<file path="src/rtl/div_sub_shift_pkg.sv">
// rtl/div_sub_shift_pkg.sv - shared widths, iteration count and FSM encoding for the divider
package div_sub_shift_pkg;

    localparam int DIVIDEND_W = 16;
    localparam int DIVISOR_W  = 8;
    localparam int ITER       = 16;

    typedef enum logic [1:0] {
        ST_IDLE = 2'd0,
        ST_CALC = 2'd1,
        ST_FIX  = 2'd2
    } state_e;

endpackage

</file>
<file path="src/rtl/sign_mag.sv">
// rtl/sign_mag.sv - conditional two's-complement negation (signed<->magnitude)
module sign_mag #(
    parameter int W = 8
) (
    input  logic [W-1:0] val_i,
    input  logic         neg_i,
    output logic [W-1:0] res_o
);

    assign res_o = neg_i ? -val_i : val_i;

endmodule

</file>
<file path="src/rtl/div_sub_shift.sv">
// rtl/div_sub_shift.sv - 16/8 signed restoring divider, one subtract per clock
module div_sub_shift
    import div_sub_shift_pkg::*;
(
    input  logic                  clk,
    input  logic                  rst_n,
    input  logic                  start,
    input  logic [DIVIDEND_W-1:0] A,
    input  logic [DIVISOR_W-1:0]  B,
    output logic [DIVIDEND_W-1:0] Q,
    output logic [DIVISOR_W-1:0]  R,
    output logic                  busy,
    output logic                  done,
    output logic                  dbz,
    output logic                  ovf
);

    state_e                  state_q;
    logic [15:0]             cnt_q;
    logic [DIVIDEND_W:0]     dvd_q;
    logic [DIVISOR_W:0]      rem_q;
    logic [DIVISOR_W-1:0]    bmag_q;
    logic                    sa_q, sb_q, bzero_q, ovfc_q;
    logic [DIVIDEND_W-1:0]   q_q;
    logic [DIVISOR_W-1:0]    r_q;
    logic                    done_q, dbz_q, ovf_q;

    logic [DIVIDEND_W:0]     a_mag;
    logic [DIVISOR_W-1:0]    b_mag;
    logic [DIVIDEND_W-1:0]   q_signed;
    logic [DIVISOR_W-1:0]    r_signed;

    sign_mag #(.W(DIVIDEND_W + 1)) u_a_mag (.val_i({A[DIVIDEND_W-1], A}), .neg_i(A[DIVIDEND_W-1]), .res_o(a_mag));
    sign_mag #(.W(DIVISOR_W))      u_b_mag (.val_i(B), .neg_i(B[DIVISOR_W-1]), .res_o(b_mag));
    sign_mag #(.W(DIVIDEND_W))     u_q_out (.val_i(dvd_q[DIVIDEND_W-1:0]), .neg_i(sa_q ^ sb_q), .res_o(q_signed));
    sign_mag #(.W(DIVISOR_W))      u_r_out (.val_i(rem_q[DIVISOR_W-1:0]), .neg_i(sa_q), .res_o(r_signed));

    // Single trial subtractor; quotient bits shift into the vacated dividend LSBs.
    logic [DIVISOR_W+1:0]    shifted;
    logic [DIVISOR_W+1:0]    diff;
    logic                    take;
    logic [DIVISOR_W:0]      rem_d;
    logic [DIVIDEND_W:0]     dvd_d;

    assign shifted = {rem_q, dvd_q[DIVIDEND_W-1]};
    assign diff    = shifted - {2'b00, bmag_q};
    assign take    = shifted >= {2'b00, bmag_q};
    assign rem_d   = take ? diff[DIVISOR_W:0] : shifted[DIVISOR_W:0];
    assign dvd_d   = {dvd_q[DIVIDEND_W-1:0], take};

    logic unused_bits;
    assign unused_bits = ^{diff[DIVISOR_W+1], dvd_q[DIVIDEND_W], rem_q[DIVISOR_W]};

    always_ff @(posedge clk or negedge rst_n) begin
        if (!rst_n) begin
            state_q <= ST_IDLE;
            cnt_q   <= '0;
            dvd_q   <= '0;
            rem_q   <= '0;
            bmag_q  <= '0;
            sa_q    <= 1'b0;
            sb_q    <= 1'b0;
            bzero_q <= 1'b0;
            ovfc_q  <= 1'b0;
            q_q     <= '0;
            r_q     <= '0;
            done_q  <= 1'b0;
            dbz_q   <= 1'b0;
            ovf_q   <= 1'b0;
        end else begin
            done_q <= 1'b0;
            case (state_q)
                ST_IDLE: begin
                    if (start) begin
                        dvd_q   <= a_mag;
                        bmag_q  <= b_mag;
                        sa_q    <= A[DIVIDEND_W-1];
                        sb_q    <= B[DIVISOR_W-1];
                        bzero_q <= (B == '0);
                        ovfc_q  <= (A == 16'h8000) && (B == 8'hFF);
                        cnt_q   <= '0;
                        rem_q   <= '0;
                        state_q <= ST_CALC;
                    end
                end
                ST_CALC: begin
                    rem_q <= rem_d;
                    dvd_q <= dvd_d;
                    cnt_q <= cnt_q + 16'd1;
                    if (cnt_q == 16'(ITER - 1)) begin
                        state_q <= ST_FIX;
                    end
                end
                ST_FIX: begin
                    if (bzero_q) begin
                        q_q   <= '0;
                        r_q   <= '0;
                        dbz_q <= 1'b1;
                        ovf_q <= 1'b0;
                    end else begin
                        q_q   <= q_signed;
                        r_q   <= r_signed;
                        dbz_q <= 1'b0;
                        ovf_q <= ovfc_q;
                    end
                    done_q  <= 1'b1;
                    state_q <= ST_IDLE;
                end
                default: state_q <= ST_IDLE;
            endcase
        end
    end

    assign busy = (state_q != ST_IDLE);
    assign done = done_q;
    assign Q    = q_q;
    assign R    = r_q;
    assign dbz  = dbz_q;
    assign ovf  = ovf_q;

endmodule

</file>
<file path="config.mk">
export PLATFORM = asap7
export DESIGN_NAME = div_sub_shift
export DESIGN_NICKNAME = d
export VERILOG_FILES = /design/src/rtl/div_sub_shift_pkg.sv /design/src/rtl/sign_mag.sv /design/src/rtl/div_sub_shift.sv
export SDC_FILE = /design/constraint.sdc
export NUM_CORES = 1
export LEC_CHECK = 0
export CORE_MARGIN = 1
export CORE_UTILIZATION = 64
export CORNER = BC
export CTS_CLUSTER_SIZE = 12
export DETAILED_ROUTE_END_ITERATION = 8
export DONT_BUFFER_PORTS = 1
export PLACE_DENSITY = 0.87
export SYNTH_ARGS = -nofsm -noshare
export SYNTH_HDL_FRONTEND = slang
export SYNTH_HIERARCHICAL = 1
export SYNTH_MINIMUM_KEEP_SIZE = 0
export SYNTH_SLANG_ARGS = --single-unit
</file>
<file path="constraint.sdc">
# times in ps, capacitances in fF
create_clock -name clk -period 307 [get_ports clk]
set_input_delay 61.4 -clock clk [delete_from_list [all_inputs] [get_ports clk]]
set_output_delay 61.4 -clock clk [all_outputs]
set_load 5 [all_outputs]
</file>
==> flow_summary.json, run 1 <==
{
  "outcome": "complete, no violations",
  "critPathKind": "flip-flop to flip-flop",
  "wirelength_m2_um": 530,
  "regToRegStartpoint": "cnt_q[1]",
  "holdCritStartpoint": "B[7]",
  "place_area_sq_um": 85.6,
  "start_util_pct": 65.5,
  "cts_tree": "done",
  "path_clk_slew_ps": 19,
  "die_h_um": 13.3,
  "instances_no_fill": 767,
  "antenna_cells": 0,
  "layout_commonest_cell": "INVx1",
  "max_freq_mhz": 3480,
  "syn_to_final_growth_pct": 7.48,
  "clk_path_buf_depth": 2,
  "sw_frac_of_total_pct": 28.1,
  "die-area_sq_um": 176,
  "p_total_mw": 0.590,
  "wl_m4_um": 198,
  "synth_cells": 613,
  "grt_pass1_vias": 5039,
  "finalCritPeriodShare_pct": 93.5,
  "slew-limit-headroom_pct": 41.8,
  "viasPerCell": 7.30,
  "syn_area_per_cell_sq_um": 0.133,
  "num-fill-cells": 636,
  "tns_ps": 0,
  "r2r_slack_ps": 20,
  "grt_use_total_pct": 10.5,
  "wl_per_cell_um": 1.94,
  "setup_viol": 0,
  "design.core.area_sq_um": 124,
  "grt_overflow": 0,
  "ctsHoldBuffers": 2,
  "dpl.hpwl_um": 1100,
  "pwr-share-clk_pct": 46.3,
  "grt_pass1_wl_um": 2430,
  "multi_input_area_sq_um": 44.1,
  "reg2regPathDepth": 8,
  "cp.required_ps": 352,
  "h-tree-depth": 3,
  "tritoncts.num_buffers": 9,
  "timing.final.ws_setup_ps": 20.0,
  "fin_skew_ps": 3.45,
  "wl_m3_um": 728,
  "fin_area_sq_um": 87.6,
  "dr_total_vias": 5602,
  "p_leak_nw": 52.8,
  "root_buffer": "BUFx4",
  "holdPathStages": 1,
  "place.gp.congestion": 0.563,
  "yosys_warnings": 36,
  "drtIter0Drc": 163,
  "layout_common_cells": "INVx1, DFFASRHQNx1, TIEHIx1",
  "wl_um": 1490,
  "final_hold_viol_count": 0,
  "cap_violations": 0,
  "vdd_ir_drop_max_mv": 4.82,
  "whs_ps": 13.7,
  "first_pass_iters": 4,
  "p_sw_mw": 0.166,
  "critPathSlowestCell": "DFFASRHQNx1",
  "nNetsFinal": 709,
  "period_needed_ps": 287,
  "min_to": "sb_q",
  "r2r-end": "cnt_q[15]",
  "die_x_um": 13.3,
  "ctsResizeCount": 0,
  "powerDensity_mw_per_mm2": 6740,
  "busiest_layer": "M2",
  "drtAntennaViolNets": 0,
  "grt_use_m4_pct": 4.03,
  "critical_path_peak_fanout": 5,
  "drcViolationCount": 0,
  "rsz0062_at_grt": "false",
  "pwr-share-comb_pct": 8.5,
  "m3_usage_pct": 20.5,
  "place_ws_ps": 24.3,
  "cts_sinks": 82,
  "post-place-cells": 750,
  "cp-start-kind": "flip-flop",
  "drive_gt1_share_pct": 25.3,
  "p_int_mw": 0.425,
  "hold_path.class": "input pin to flip-flop",
  "path_cells": "OR3x2 > OR2x6 > OR5x1 > OR3x2 > OR3x2 > OR4x1 > OA211x2 > AO21x2",
  "io_pins": 55,
  "port_buffers": 0,
  "syn_area_sq_um": 81.5,
  "rows": 41,
  "post_cts.repair.setup_buffers": 0,
  "seqCellArea_sq_um": 31.1,
  "final_util_pct": 70.4,
  "end_kind": "flip-flop",
  "crit_top_cell": "OR3x2",
  "drv_slew": 0,
  "grtUsagem2_pct": 24.7,
  "max_slew.worst_pin.slew_ps": 186,
  "grt_max_degree": 58,
  "clkLatencyLatePin_ps": 49,
  "worst_path_largest_cell_delay_ps": 53,
  "arrival_ps": 332,
  "power_frac_seq_pct": 45.2
}
==> final cells by class <==
class,count,area share (%)
multi-input combinational,409,50.4
sequential,82,35.5
inverter,88,4.39
tie,82,4.10
tap,82,2.73
clock buffer,12,1.78
timing repair buffer,9,0.866
clock inverter,3,0.283
==> worst max-delay path by stage <==
stage | startpoint | end | slack, ps | cells past startpoint
final | cnt_q[1] | cnt_q[15] | 20 | 8
after global routing | cnt_q[1] | cnt_q[15] | 14 | 8
after CTS | cnt_q[1] | cnt_q[15] | 22 | 8
after detailed placement | cnt_q[1] | cnt_q[15] | 24 | 8
after global placement | cnt_q[1] | cnt_q[15] | 28 | 8
after floorplan | cnt_q[0] | cnt_q[15] | 24 | 8
==> power groups by stage <==
stage	sequential (mW)	combinational, mW	clock [mW]
after floorplan	0.275	0.0440	0
after global placement	0.275	0.0411	0
after detailed placement	0.275	0.0416	0
after CTS	0.267	0.0498	0.276
after global routing	0.266	0.0528	0.288
final	0.267	0.0502	0.273
==> critical path, delay by kind of cell, from the launching register on <==
kind,cells,cell delay [ps]
AO/OA/AOI/OAI,2,44
flip-flops,1,53
AND/OR/NAND/NOR,6,185
==> registers in the layout, indices dropped and copies added, names as in the netlist <==
name and flops:
Q 16, cnt_q 16, dvd_q 16, rem_q 9, R 8, bmag_q 8, state_q 2, bzero_q 1
dbz 1, done 1, ovf 1, ovfc_q 1, sa_q 1, sb_q 1
==> per-layer routing <==
| metal | vias to the layer above | part of all wire (%) |
|---|---|---|
| M3 | 369 | 49 |
| M2 | 3078 | 36 |
| M6 | 0 | 0 |
| M7 | - | 0 |
| M5 | 0 | 2.3 |
| M1 | 2120 | - |
| M4 | 35 | 13 |
Power figures use the tool's default switching activity.
==> run 2: changes to the inputs <==
- CAP_MARGIN: unset -> 20
- MAX_ROUTING_LAYER: unset -> M5
==> run 2 against run 1 <==
Net effect:
- sequential share of layout area grew 0.059 points
- worst hold slack gained 1.1 ps
- worst setup slack lost 2.5 ps
- count of clock-buffer cells in the layout shrank 1
==> flow_summary.json, run 2 (synthesis gave the netlist of run 1 again) <==
{
  "outcome": "complete, no violations",
  "io_pins": 55,
  "start_util_pct": 65.5,
  "drive_gt1_share_pct": 25.4,
  "vdd_ir_drop_max_mv": 4.65,
  "critPathBufInv": 0,
  "post-place-cells": 750,
  "instances_no_fill": 768,
  "p_sw_mw": 0.173,
  "port_buffers": 0,
  "drv_slew": 0,
  "layout_common_cells": "INVx1, DFFASRHQNx1, TIEHIx1",
  "setup_viol": 0,
  "min_to": "sb_q",
  "grt_use_total_pct": 13.5,
  "design.core.area_sq_um": 124,
  "dpl.hpwl_um": 1080,
  "clkLatencyLatePin_ps": 49,
  "rows": 41,
  "drcViolationCount": 0,
  "finalCritPeriodShare_pct": 94.3,
  "critPathSlowestCell": "DFFASRHQNx1",
  "power_frac_seq_pct": 46.8,
  "powerDensity_mw_per_mm2": 6520,
  "crit_family": "simple AND/OR/NAND/NOR gates",
  "root_buffer": "BUFx4",
  "tritoncts.num_buffers": 9,
  "cts_sinks": 82,
  "wl_per_cell_um": 1.92,
  "fin_skew_ps": 3.34,
  "cp.required_ps": 352,
  "p_int_mw": 0.397,
  "cp-start-kind": "flip-flop",
  "whs_ps": 14.8,
  "wl_um": 1480,
  "viasPerCell": 7.35,
  "antenna_cells": 0,
  "cap_violations": 0,
  "r2r_slack_ps": 17,
  "h-tree-depth": 3,
  "grt_pass1_wl_um": 2400,
  "hold_path.class": "input pin to flip-flop",
  "grt_overflow": 0,
  "pwr-share-comb_pct": 8.8,
  "rsz0062_at_grt": "false",
  "syn_to_final_growth_pct": 7.30,
  "first_pass_iters": 4,
  "cts_tree": "done",
  "path_cells": "OR3x2 > OR2x6 > OR5x1 > OR3x2 > OR3x2 > OR4x1 > OA211x2 > AO21x2",
  "sw_frac_of_total_pct": 30.4,
  "drtIter0Drc": 193,
  "p_leak_nw": 52.6,
  "arrival_ps": 334,
  "holdPathStages": 1,
  "pwr-share-clk_pct": 44.4,
  "worst_path_largest_cell_delay_ps": 53,
  "path_clk_slew_ps": 19,
  "max_freq_mhz": 3450,
  "grt_pass1_vias": 4904,
  "period_needed_ps": 290,
  "nNetsFinal": 709,
  "ctsResizeCount": 0,
  "crit_top_cell": "OR3x2",
  "grt_max_degree": 71,
  "place_ws_ps": 24.9,
  "holdCritStartpoint": "B[7]",
  "critPathKind": "flip-flop to flip-flop",
  "die_h_um": 13.3,
  "dr_total_vias": 5645,
  "end_kind": "flip-flop",
  "die-area_sq_um": 176,
  "layout_commonest_cell": "INVx1",
  "max_slew.worst_pin.slew_ps": 240,
  "regToRegStartpoint": "cnt_q[1]",
  "final_hold_viol_count": 0,
  "place.gp.congestion": 0.617,
  "r2r-end": "cnt_q[15]",
  "tns_ps": 0,
  "final_util_pct": 70.3,
  "critical_path_peak_fanout": 5,
  "reg2regPathDepth": 8,
  "drtAntennaViolNets": 0,
  "slew-limit-headroom_pct": 25.1,
  "die_x_um": 13.3,
  "timing.final.ws_setup_ps": 17.5,
  "clk_path_buf_depth": 2
}
==> run 2: through the flow <==
stage / power [mW] / cell area (sq um)
floorplan: 0.319 / 85.0
global placement: 0.316 / 85.6
detailed placement: 0.316 / 85.6
CTS: 0.572 / 87.4
global route: 0.588 / 87.4
finish: 0.570 / 87.4
==> run 2: area by class of cell <==
type / count / area (sq um)
well taps: 82 / 2.39
fillers: 643 / 36.9
repair buffers: 9 / 0.758
flip-flops and latches: 82 / 31.1
clock buffers: 11 / 1.22
inverters: 88 / 3.85
multi-input cells: 409 / 44.1
clock inverters: 5 / 0.437
tie cells: 82 / 3.59
==> run 2: how the worst max path moves through the flow <==
stage	from	end	slack (ps)	cells past startpoint
after floorplan	cnt_q[0]	cnt_q[15]	24	8
after global placement	cnt_q[1]	cnt_q[15]	28	8
after detailed placement	cnt_q[1]	cnt_q[15]	25	8
after CTS	cnt_q[1]	cnt_q[15]	19	8
after global routing	cnt_q[1]	cnt_q[15]	13	8
final	cnt_q[1]	cnt_q[15]	17	8
==> run 2: worst reg2reg max path: cells and delay by family (launching register included) <==
kind / cells / stage delay, ps
simple gates: 6 / 187
flops: 1 / 53
compound gates: 2 / 45
==> run 2: repair_timing <==
item,4_1_cts,5_1_grt
setup buffers,0,0
hold endpoints to repair,70,0
hold buffers,2,0
==> run 2: per-layer routing <==
metal  routed length, um  GRT usage (%)  part of all wire [%]  vias up
M1                     -              -                     -     2121
M2                   505           24.4                    34     3059
M3                   722           19.9                    49      434
M4                   212           4.56                    14       31
M5                    37           2.37                   2.5        0
M6                     0              -                     0        0
M7                     0              -                     0        -
==> run 2: power by group through the flow <==
stage	sequential, mW	clock, mW	combinational (mW)
6_report	0.267	0.253	0.0501
5_1_grt	0.267	0.268	0.0529
4_1_cts	0.267	0.255	0.0497
3_5_place_dp	0.275	0	0.0414
3_3_place_gp	0.275	0	0.0411
2_1_floorplan	0.275	0	0.0440
==> run 3: changes to the inputs <==
- CORE_MARGIN: 1 -> 1.5
- SETUP_SLACK_MARGIN: unset -> 20.0
==> run 3 against run 2 <==
Net effect:
- cell count unchanged
- count of clock-buffer cells in the layout decreased by 1
- sequential cell count did not move
- via count fell by 0.94%
- critical path type unchanged
- critical endpoint unchanged
- largest power group unchanged
==> flow_summary.json, run 3 (synthesis gave the netlist of run 1 again) <==
{
  "path_clk_slew_ps": 20,
  "first_pass_iters": 4,
  "cap_violations": 0,
  "fin_area_sq_um": 87.4,
  "arrival_ps": 327,
  "clkLatencyLatePin_ps": 49,
  "die_x_um": 14.3,
  "finalCritPeriodShare_pct": 91.6,
  "wl_um": 1510,
  "max_slew.worst_pin.slew_ps": 172,
  "critical_path_peak_fanout": 5,
  "syn_to_final_growth_pct": 7.30,
  "hold_path.class": "input pin to asynchronous set/reset pin",
  "layout_common_cells": "INVx1, DFFASRHQNx1, TIEHIx1",
  "cp.required_ps": 352,
  "dpl.hpwl_um": 1140,
  "regToRegStartpoint": "cnt_q[2]",
  "outcome": "complete, no violations",
  "final_hold_viol_count": 0,
  "reg2regPathDepth": 8,
  "final_util_pct": 70.3,
  "layout_commonest_cell": "INVx1",
  "die_h_um": 14.3,
  "viasPerCell": 7.28,
  "drive_gt1_share_pct": 25.5,
  "drtAntennaViolNets": 0,
  "cts_sinks": 82,
  "nNetsFinal": 709,
  "r2r-end": "cnt_q[15]",
  "r2r_slack_ps": 26,
  "drcViolationCount": 0,
  "dr_total_vias": 5592,
  "grt_overflow": 0,
  "p_leak_nw": 52.7,
  "grt_pass1_wl_um": 2460,
  "root_buffer": "BUFx4",
  "end_kind": "flip-flop",
  "wl_per_cell_um": 1.96,
  "num-fill-cells": 638,
  "antenna_cells": 0,
  "place.gp.congestion": 0.612,
  "drv_slew": 0,
  "tns_ps": 0,
  "slew-limit-headroom_pct": 46.2,
  "grt_use_total_pct": 11.7,
  "start_util_pct": 65.5,
  "vdd_ir_drop_max_mv": 4.93,
  "setup_viol": 0,
  "place_area_sq_um": 85.6,
  "fin_skew_ps": 3.18,
  "drtIter0Drc": 201,
  "p_total_mw": 0.552,
  "critPathKind": "flip-flop to flip-flop",
  "tritoncts.num_buffers": 9,
  "post-place-cells": 750,
  "h-tree-depth": 3,
  "design.core.area_sq_um": 124,
  "period_needed_ps": 281,
  "clk_path_buf_depth": 2,
  "max_freq_mhz": 3560,
  "instances_no_fill": 768,
  "powerDensity_mw_per_mm2": 6310,
  "rows": 41,
  "grt_max_degree": 83,
  "die-area_sq_um": 204,
  "cts_tree": "done",
  "io_pins": 55,
  "cp-start-kind": "flip-flop",
  "grt_pass1_vias": 5069,
  "rsz0062_at_grt": "false",
  "port_buffers": 0
}
run 3: changes by cell type in the layout (fill, tap and decap cells not counted):
cell	before	now
INVx3	1	3
BUFx12	1	0
BUFx4f	0	1
INVx1	88	87
INVx5	1	2
INVx4	3	1
BUFx2	3	1
BUFx8	0	1
INVx2	0	1
run 3: layout make-up:
cell class / count / area (sq um) / area share, %
tie cells: 82 / 3.59 / 4.10
inverters: 88 / 3.86 / 4.42
repair buffers: 9 / 0.904 / 1.03
multi-input cells: 409 / 44.1 / 50.4
clock buffers: 10 / 0.991 / 1.13
clock inverters: 6 / 0.510 / 0.584
well taps: 82 / 2.39 / 2.73
flip-flops and latches: 82 / 31.1 / 35.6
run 3: layer usage:
metal | routed length [um] | part of all wire (%) | vias up | track usage [%]
M6 | 0 | 0 | 0 | -
M2 | 528 | 35 | 3064 | 20.2
M5 | 35 | 2.3 | 0 | 2.50
M3 | 734 | 49 | 370 | 17.6
M1 | - | - | 2122 | -
M4 | 208 | 14 | 36 | 3.82
M7 | 0 | 0 | - | -
run 3: how the worst max path moves through the flow:
stage / start / to / slack, ps / cells past startpoint
after floorplan: cnt_q[0] / cnt_q[15] / 24 / 8
after global placement: cnt_q[1] / cnt_q[15] / 28 / 8
after detailed placement: cnt_q[1] / cnt_q[15] / 24 / 8
after CTS: cnt_q[1] / cnt_q[15] / 20 / 8
after global routing: cnt_q[1] / cnt_q[15] / 21 / 8
final: cnt_q[2] / cnt_q[15] / 26 / 8
run 3: power breakdown:
part | internal, mW | switching, mW | total, mW
sequential | 0.267 | 0 | 0.267
combinational | 0.0239 | 0.0263 | 0.0503
clock | 0.0867 | 0.148 | 0.235
run 3: worst max-delay path, cell delays in order, from the launching register on:
cell,delay [ps]
DFFASRHQNx1,48
OR3x2,31
OR2x6,21
OR5x1,38
OR3x2,30
OR3x2,28
OR4x1,36
OA211x2,26
AO21x2,18
run 3: timing repair:
action,4_1_cts,5_1_grt
setup endpoints to repair,0,4
hold buffers,1,0
hold endpoints to repair,82,0
setup buffers,0,1
run 3: stage by stage:
stage	hold WS, ps	worst slack [ps]
floorplan	36.9	24.3
global placement	40.7	27.9
detailed placement	41.1	23.7
CTS	13.6	20.5
global route	11.9	21.1
finish	13.3	25.8
